[src/rtl/ev20_ctrl_seq.sv]
// ev20_ctrl_seq: fetch/decode/exec/mem sequencer driving the ev20 datapath; EV20_CTRL_CARRY_EN adds the carry flag and JC
module ev20_ctrl_seq (
    input  logic        clk,
    input  logic        rst,
    input  logic        start,
    output logic        if_req,
    output logic [9:0]  if_addr,
    input  logic        if_ack,
    input  logic [47:0] if_data,
    output logic [3:0]  aluc_in,
    output logic        cy_in,
    output logic [1:0]  shifter_sel,
    output logic [5:0]  sel_a_rb,
    output logic [5:0]  sel_b_rb,
    output logic [5:0]  c_sel_rb,
    output logic        y_x_kmx_sel,
    output logic [15:0] y_kmx_in,
    output logic        mr,
    output logic        mw,
    output logic [9:0]  mem_addr,
    input  logic        cy_out,
    output logic        halted
);
    typedef enum logic [2:0] {IDLE, FETCH, DECODE, EXEC, MEM, HALT} state_t;
    state_t state, state_n;
    logic [9:0] pc;
    logic [47:0] ir;
    logic [3:0] op;
    logic alu, ldst, flag, unused;
    assign op = ir[47:44];
    assign alu = op == 4'd1 || op == 4'd2;
    assign ldst = op == 4'd3 || op == 4'd4;
    assign if_addr = pc;
    always_ff @(posedge clk) begin
        if (rst) begin
            state <= IDLE;
            pc <= '0;
            ir <= '0;
        end else begin
            state <= state_n;
            if (state == FETCH && if_ack) ir <= if_data;
            if (state == DECODE) pc <= pc + 10'd1;
            if (state == EXEC && (op == 4'd5 || (op == 4'd6 && flag))) pc <= ir[9:0];
        end
    end
`ifdef EV20_CTRL_CARRY_EN
    always_ff @(posedge clk) begin
        if (rst) flag <= 1'b0;
        else if (state == EXEC && alu) flag <= cy_out;
    end
    assign unused = ^ir[19:16];
`else
    // Without the carry option JC never branches and CY_OUT is ignored.
    assign flag = 1'b0;
    assign unused = ^{ir[19:16], cy_out};
`endif
    always_comb begin
        state_n = state;
        if_req = 1'b0;
        halted = 1'b0;
        aluc_in = '0;
        cy_in = 1'b0;
        shifter_sel = '0;
        sel_a_rb = '0;
        sel_b_rb = '0;
        c_sel_rb = '0;
        y_x_kmx_sel = 1'b0;
        y_kmx_in = '0;
        mr = 1'b0;
        mw = 1'b0;
        mem_addr = '0;
        case (state)
            IDLE: state_n = start ? FETCH : IDLE;
            FETCH: begin
                if_req = 1'b1;
                state_n = if_ack ? DECODE : FETCH;
            end
            DECODE: state_n = EXEC;
            EXEC: begin
                state_n = ldst ? MEM : op == 4'd7 ? HALT : FETCH;
                cy_in = flag;
                if (alu) begin
                    aluc_in = ir[43:40];
                    shifter_sel = ir[39:38];
                    c_sel_rb = ir[37:32];
                    sel_a_rb = ir[31:26];
                    sel_b_rb = ir[25:20];
                    y_x_kmx_sel = op == 4'd2;
                    y_kmx_in = op == 4'd2 ? ir[15:0] : '0;
                end
                if (ldst) begin
                    sel_a_rb = ir[31:26];
                    sel_b_rb = ir[25:20];
                    mem_addr = ir[9:0];
                end
            end
            MEM: begin
                state_n = FETCH;
                mem_addr = ir[9:0];
                mr = op == 4'd3;
                mw = op == 4'd4;
                c_sel_rb = op == 4'd3 ? ir[37:32] : '0;
                sel_b_rb = op == 4'd4 ? ir[25:20] : '0;
            end
            HALT: halted = 1'b1;
            default: state_n = IDLE;
        endcase
    end
endmodule

[config.mk]
export PLATFORM = asap7
export DESIGN_NAME = ev20_ctrl_seq
export DESIGN_NICKNAME = d
export VERILOG_FILES = /design/src/rtl/ev20_ctrl_seq.sv
export SDC_FILE = /design/constraint.sdc
export NUM_CORES = 1
export LEC_CHECK = 0
export ABC_AREA = 1
export BUFFER_PORTS_ARGS = -buffer_cell BUFx2_ASAP7_75t_R
export CORE_UTILIZATION = 52
export CORNER = BC
export DETAILED_ROUTE_END_ITERATION = 7
export PLACE_DENSITY = 0.82
export SYNTH_ARGS = -nofsm -noshare
export SYNTH_HDL_FRONTEND = slang
export SYNTH_SLANG_ARGS = --single-unit
[constraint.sdc]
# times in ps, capacitances in fF
create_clock -name clk -period 198 [get_ports clk]
set_input_delay 19.8 -clock clk [delete_from_list [all_inputs] [get_ports clk]]
set_output_delay 19.8 -clock clk [all_outputs]
set_load 1 [all_outputs]
==> results of run 1 <==
-- synthesized netlist by cell type --
cell type | count | area share
AND4x1 | 1 | 0.0023
AND3x1 | 7 | 0.014
INVx2 | 6 | 0.0078
NOR3x1 | 3 | 0.011
BUFx12f | 1 | 0.0059
AOI221x1 | 1 | 0.0046
BUFx4f | 2 | 0.0052
INVx1 | 42 | 0.041
OA211x2 | 24 | 0.063
NAND3x1 | 1 | 0.0036
OR4x1 | 3 | 0.0068
BUFx2 | 11 | 0.018
TIELOx1 | 1 | 0.00098
AOI22x1 | 2 | 0.0065
OA21x2 | 48 | 0.11
NOR2x1 | 22 | 0.043
OAI21x1 | 7 | 0.018
AO21x1 | 10 | 0.020
BUFx3 | 7 | 0.014
AND2x2 | 30 | 0.059
OR3x1 | 2 | 0.0039
NOR2x2 | 8 | 0.026
AOI21x1 | 24 | 0.063
BUFx6f | 2 | 0.0065
DFFHQNx1 | 57 | 0.37
NAND2x1 | 39 | 0.076
-- per-layer routing --
layer,track usage,vias to the layer above
M1,-,1540
M6,0,0
M4,0.0452,97
M2,0.209,1958
M7,0,-
M3,0.209,233
M5,0.0556,0
-- cells in the final DEF (no fill, tap or decap), drive strengths merged --
cell      n
AND3      7
OR3       2
OR4       3
OA211    24
AND4      1
AOI21    24
DFFHQN   57
AO21     10
TIELO     1
INV      51
NAND2    39
AOI22     2
BUF     204
NAND3     1
OAI21     8
AND2     30
NOR3      3
NOR2     30
AOI221    1
OA21     48
-- cell families (layout without fill, tap and decap cells) --
logic type / Yosys count / count (layout) / share of synthesized area
buffers and inverters: 71 / 255 / 0.0982
AOI/OAI and AO/OA: 116 / 117 / 0.284
DFF: 57 / 57 / 0.372
and+or+nand+nor: 116 / 116 / 0.245
other: 1 / 1 / 0.000978
-- power breakdown --
part	internal, mW	leakage [nW]	switching [mW]	total, mW
Clock	0.224	1.58	0.173	0.397
Sequential	0.471	9.33	0.0202	0.492
Combinational	0.102	31.6	0.0852	0.187
-- registers in the layout (all words and copies together), names as in the netlist --
name     cells
state        3
if_addr     10
ir          44
-- cell type report --
class                           count  area [sq um]
Inverter                           48          2.25
Timing Repair inverter              1        0.0875
Tie cell                            1        0.0437
Clock inverter                      2         0.146
Clock buffer                       14          1.79
Timing Repair Buffer              190          15.3
Sequential cell                    57          16.6
Multi-Input combinational cell    233          24.3
Tap cell                           68          1.98
Fill cell                         423          22.3
-- worst max-delay path, stage by stage (launching register included) --
cell      delay, ps
DFFHQNx1         45
INVx2            11
NOR2x1           12
AND3x4           22
NOR2x2           11
NOR2x2           11
NOR2x2           13
BUFx6f           18
AOI21x1          10
BUFx3            15
-- worst paths after layout --
check | to | slack (ps) | cells after the start
worst max register to register | if_addr[8] | 4 | 7
worst min register to register | if_addr[3] | 42 | 2
worst max-delay path | sel_b_rb[3] | -39 | 9
worst min-delay path | if_addr[6] | 2 | 3
-- repair_timing --
action / 4_1_cts / 5_1_grt
hold buffers: 47 / 1
setup buffers: 10 / 3
setup endpoints to repair: 51 / 52
cloned: 2 / 0
pin swaps: 6 / 4
resized for setup: 52 / 4
hold endpoints to repair: 49 / 1
==> results by group, run 1 <==
Critical path
  – Worst EP required: 178 ps
  – Critical path start-end classification: reg -> out
  – Worst-path fanout max: 6
  – Data arrival time of the critical path: between 200 and 250 ps
  – Nature of the critical path startpoint: flip-flop
  – Worst setup EP type: output pin
  – Source of the worst register-to-register timing path: state[2]
  – Setup crit start: ir[47]

Timing
  – Endpoints failing hold: 0
  – Worst-case headroom to the max-slew limit: 0.767
  – TNS Setup: -1622 ps
  – WHS: 2.05 ps
  – Clock Skew: 3.64 ps
  – Unrepaired setup endpoints after global routing: true
  – Worst setup margin: -38.7 ps
  – Min cycle time layout: 237 ps
  – Achievable clock frequency: 4230 MHz
  – Pin slew with the least headroom to its limit: 74.7 ps
  – Crit share post-route: 1.20
  – Final setup violating endpoints: 51
  – Number of max-slew violations in the final report: 0

Drt
  – Total M3 wirelength after detailed routing: 530 um
  – M2 wire length: 356 um
  – Uppermost layer routed: M5
  – Number of search-and-repair iterations in the first detailed-routing pass: 4
  – Number of violations reported at the end of detailed-routing iteration 0: 87
  – Vias: approximately 3800
  – Average via count per standard cell: 6.23
  – Routed wirelength normalized by instance count: 1.74 um
  – Routed wire length: 1070 um
  – DRC: 0
  – Routed length on M4: 94 um
  – Detail Route Antenna Nets: 0

Clocking
  – Clock tree from TritonCTS: built
  – Number of levels the H-tree was split into: 3
  – Clock slew at the register clock pins of the worst setup and hold paths: 25 ps
  – Sink Count: 57
  – Cell at the root of the clock tree: BUFx2
  – Clock latency on the worst-skew pair: 45 ps
  – Cts bufs inserted: 9
  – Max clock buf depth: 2

Yosys
  – Post-synth cell types: 26
  – Number of instances in the synthesized netlist: approximately 360
  – Yosys warns: 1
  – Share of the yosys chip area belonging to registers: 0.372
  – Number of synthesized register bits: 57
  – Cell area after synthesis: 44.7 sq um
  – Mean area per synthesized cell: 0.124 sq um
  – Synth Net Count: 414

Placement
  – Instance area after placement: 54.4 sq um
  – Number of input and output port buffers inserted: 112
  – Placed insts: 535
  – Pre-CTS worst setup slack: -1.11 ps
  – RePlAce Congestion: 0.559
  – Detailed-placement wirelength estimate: 733 um

Flow run
  – MaxCap Viol Count: 0

Cells and area
  – Final cell count without fillers: 614
  – Post-route standard cell area excluding fillers: 62.5 sq um
  – Fraction of final layout cells with drive strength greater than 1: 0.610
  – Area grow syn2layout: 39.8%
  – Antenna diode count: 0
  – Count of nets after finishing: 594
  – Final core utilization: 0.737

GRT
  – Global router's overall resource usage: 0.106
  – Global-route wire length before repair: around 1700 um
  – Largest net degree at the start of global routing: 43
  – Total overflow reported by the global router: 0
  – Via count of the first global-routing pass: roughly 3800

Min path
  – Startpoint of the worst hold path: rst
  – Min-Delay Path Class: in -> reg

Floorplanning
  – Area enclosed by the die boundary: 127 sq um
  – Effective utilization at floorplan: 0.527
  – Row cnt: 34
  – Core outline area: 84.8 sq um
  – Horizontal die dimension: 11.3 um
  – Chip height: 11.3 um
  – Ports: 119

Power and ir drop
  – P_leak: 42.5 nW
  – Power per unit of standard cell area: 17200 nW/um^2
  – PnR Total Power: 1.08 mW
  – Peak ir drop on the vdd network: 0.00471 V

Status
  – Outcome: finished, violations left
  – Violations in the final reports: setup timing
Note: power is estimated with default switching activity, not from simulation.
==> run 2, diff against run 1 <==
--- a/config.mk
+++ b/config.mk
@@ -11,6 +11,7 @@
 export CORNER = BC
 export DETAILED_ROUTE_END_ITERATION = 7
 export PLACE_DENSITY = 0.82
+export RECOVER_POWER = 100
 export SYNTH_ARGS = -nofsm -noshare
 export SYNTH_HDL_FRONTEND = slang
 export SYNTH_SLANG_ARGS = --single-unit
==> results by group, run 2 (synthesis results as in run 1) <==
Status
  – Outcome: finished, violations left
  – Violations in the final reports: setup timing

Timing
  – Pin slew with the least headroom to its limit: 76.6 ps
  – Clock Skew: 3.86 ps
  – Worst setup margin: -37.6 ps
  – Achievable clock frequency: 4240 MHz
  – Number of max-slew violations in the final report: 0
  – Unrepaired setup endpoints after global routing: true
  – Worst-case headroom to the max-slew limit: 0.761
  – TNS Setup: -1613 ps
  – Min cycle time layout: 236 ps
  – Final setup violating endpoints: 51
  – Endpoints failing hold: 0
  – Crit share post-route: 1.19

Power and ir drop
  – Clk pwr share: 0.369
  – Part of the power in registers: 0.457
  – Net switching share of the total power: 0.259
  – P_leak: around 42 nW
  – Power per unit of standard cell area: 17200 nW/um^2
  – PnR Total Power: 1.08 mW
  – Combinational share of power: 0.174
  – Internal Dissipation: 797 uW
  – Total net switching power: 279 uW
  – Peak ir drop on the vdd network: 0.00471 V

Cells and area
  – Antenna diode count: 0
  – Count of nets after finishing: 594
  – Fraction of final layout cells with drive strength greater than 1: 0.608
  – Area grow syn2layout: 39.7%
  – Post-route standard cell area excluding fillers: 62.4 sq um
  – Register name with the most flops: ir
  – Most frequent standard cell in the layout excluding fill and tap cells: BUFx2
  – Leading cell types in the layout, fill and taps excluded: BUFx2 (129), BUFx3 (63), DFFHQNx1 (57)
  – Flip-flop count of the largest register after layout: 44

Floorplanning
  – Core outline area: 84.8 sq um
  – Horizontal die dimension: approximately 11 um
  – Ports: 119
  – Chip height: 11.3 um
  – Effective utilization at floorplan: 0.527
  – Row cnt: 34
  – Area enclosed by the die boundary: ~130 sq um

GRT
  – Gr busiest metal: M3
  – Largest net degree at the start of global routing: 43
  – M2 layer usage reported by global route: 0.209
  – Global-route wire length before repair: 1700 um
  – Total overflow reported by the global router: 0
  – Via count of the first global-routing pass: 3833
  – M3 routing resource usage after global routing: 0.209
  – Global router's overall resource usage: 0.106
  – M4 Usage GRT: 0.0452

Min path
  – Startpoint of the worst hold path: rst
  – Min-Delay Path Class: in -> reg
  – Count of cells along the worst hold path: 3

Clocking
  – Number of levels the H-tree was split into: 3
  – Cts bufs inserted: 9
  – Sink Count: 57
  – Cell at the root of the clock tree: BUFx2
  – Clock tree from TritonCTS: built
  – Max clock buf depth: 2
  – Clock slew at the register clock pins of the worst setup and hold paths: about 25 ps
  – Clock latency on the worst-skew pair: 46 ps

Drt
  – DRC: 0
  – Vias: 3808
  – Number of search-and-repair iterations in the first detailed-routing pass: 3
  – Number of violations reported at the end of detailed-routing iteration 0: 92
  – Routed wirelength normalized by instance count: approximately 1.7 um
  – Detail Route Antenna Nets: 0
  – Average via count per standard cell: 6.20
  – Routed wire length: 1070 um

Critical path
  – Setup crit start: ir[47]
  – Cell depth of the worst flop-to-flop path: 7
  – Critical path start-end classification: reg -> out
  – Source of the worst register-to-register timing path: state[2]
  – Data arrival time of the critical path: around 220 ps
  – Worst EP required: 178 ps
  – Nature of the critical path startpoint: flip-flop
  – Worst-path fanout max: 6
  – Worst setup EP type: output pin

Placement
  – Number of input and output port buffers inserted: 112
  – Detailed-placement wirelength estimate: 733 um
  – Instance area after placement: 54.4 sq um
  – RePlAce Congestion: 0.559
  – Pre-CTS worst setup slack: -1.11 ps

Flow run
  – MaxCap Viol Count: 0
==> run 2: cell count changes in the layout (fill, tap and decap cells not counted) <==
cell   change
INVx2      -1
INVx1      +1
BUFx2      +1
BUFx3      -1
==> run 2: area by class of cell <==
class / count / area, sq um
Timing Repair inverter: 1 / 0.0875
Clock buffer: 14 / 1.79
Clock inverter: 2 / 0.146
Sequential cell: 57 / 16.6
Timing Repair Buffer: 190 / 15.3
Multi-Input combinational cell: 233 / 24.3
Inverter: 48 / 2.23
Tap cell: 68 / 1.98
Tie cell: 1 / 0.0437
Fill cell: 424 / 22.3
==> run 2: worst max-delay path, cell delays in order (launching register included) <==
cell      delay, ps
DFFHQNx1         44
INVx2            11
NOR2x1           12
AND3x4           22
NOR2x2           11
NOR2x2           11
NOR2x2           13
BUFx6f           18
AOI21x1          10
BUFx3            15
==> run 2: per-layer routing <==
metal  vias up  wire [um]  share of wire
M7           -          0              0
M6           0          0              0
M5           0         86          0.081
M4          93         93          0.087
M3         220        528           0.50
M2        1955        358           0.34
M1        1540          -              -
==> run 2: repair_timing <==
item | CTS | global route
hold buffers | 47 | 1
pin swaps | 6 | 4
endpoints found under the hold margin | 49 | 1
setup endpoints to repair | 51 | 52
resized for setup | 52 | 4
gates cloned | 2 | 0
setup buffers | 10 | 3
==> run 2: path summary, 6_finish.rpt <==
path,end,slack [ps]
hold / removal,if_addr[6],2
setup reg to reg,if_addr[8],4
hold reg to reg,if_addr[3],42
setup / recovery,sel_b_rb[3],-38
==> run 2: metrics by stage <==
step	util	hold slack (ps)	std cells
floorplan	-	30.9	361
global placement	0.642	40.5	535
detailed placement	0.642	41.1	535
CTS	0.730	1.12	610
global route	0.737	0.298	614
finish	0.737	2.02	614
==> run 2: power by group through the flow <==
stage / Clock [mW] / Sequential (mW) / Combinational [mW]
6_report: 0.397 / 0.492 / 0.187
3_5_place_dp: 0 / 0.508 / 0.155
5_1_grt: 0.414 / 0.493 / 0.194
2_1_floorplan: 0 / 0.508 / 0.120
3_3_place_gp: 0 / 0.508 / 0.153
4_1_cts: 0.398 / 0.491 / 0.183
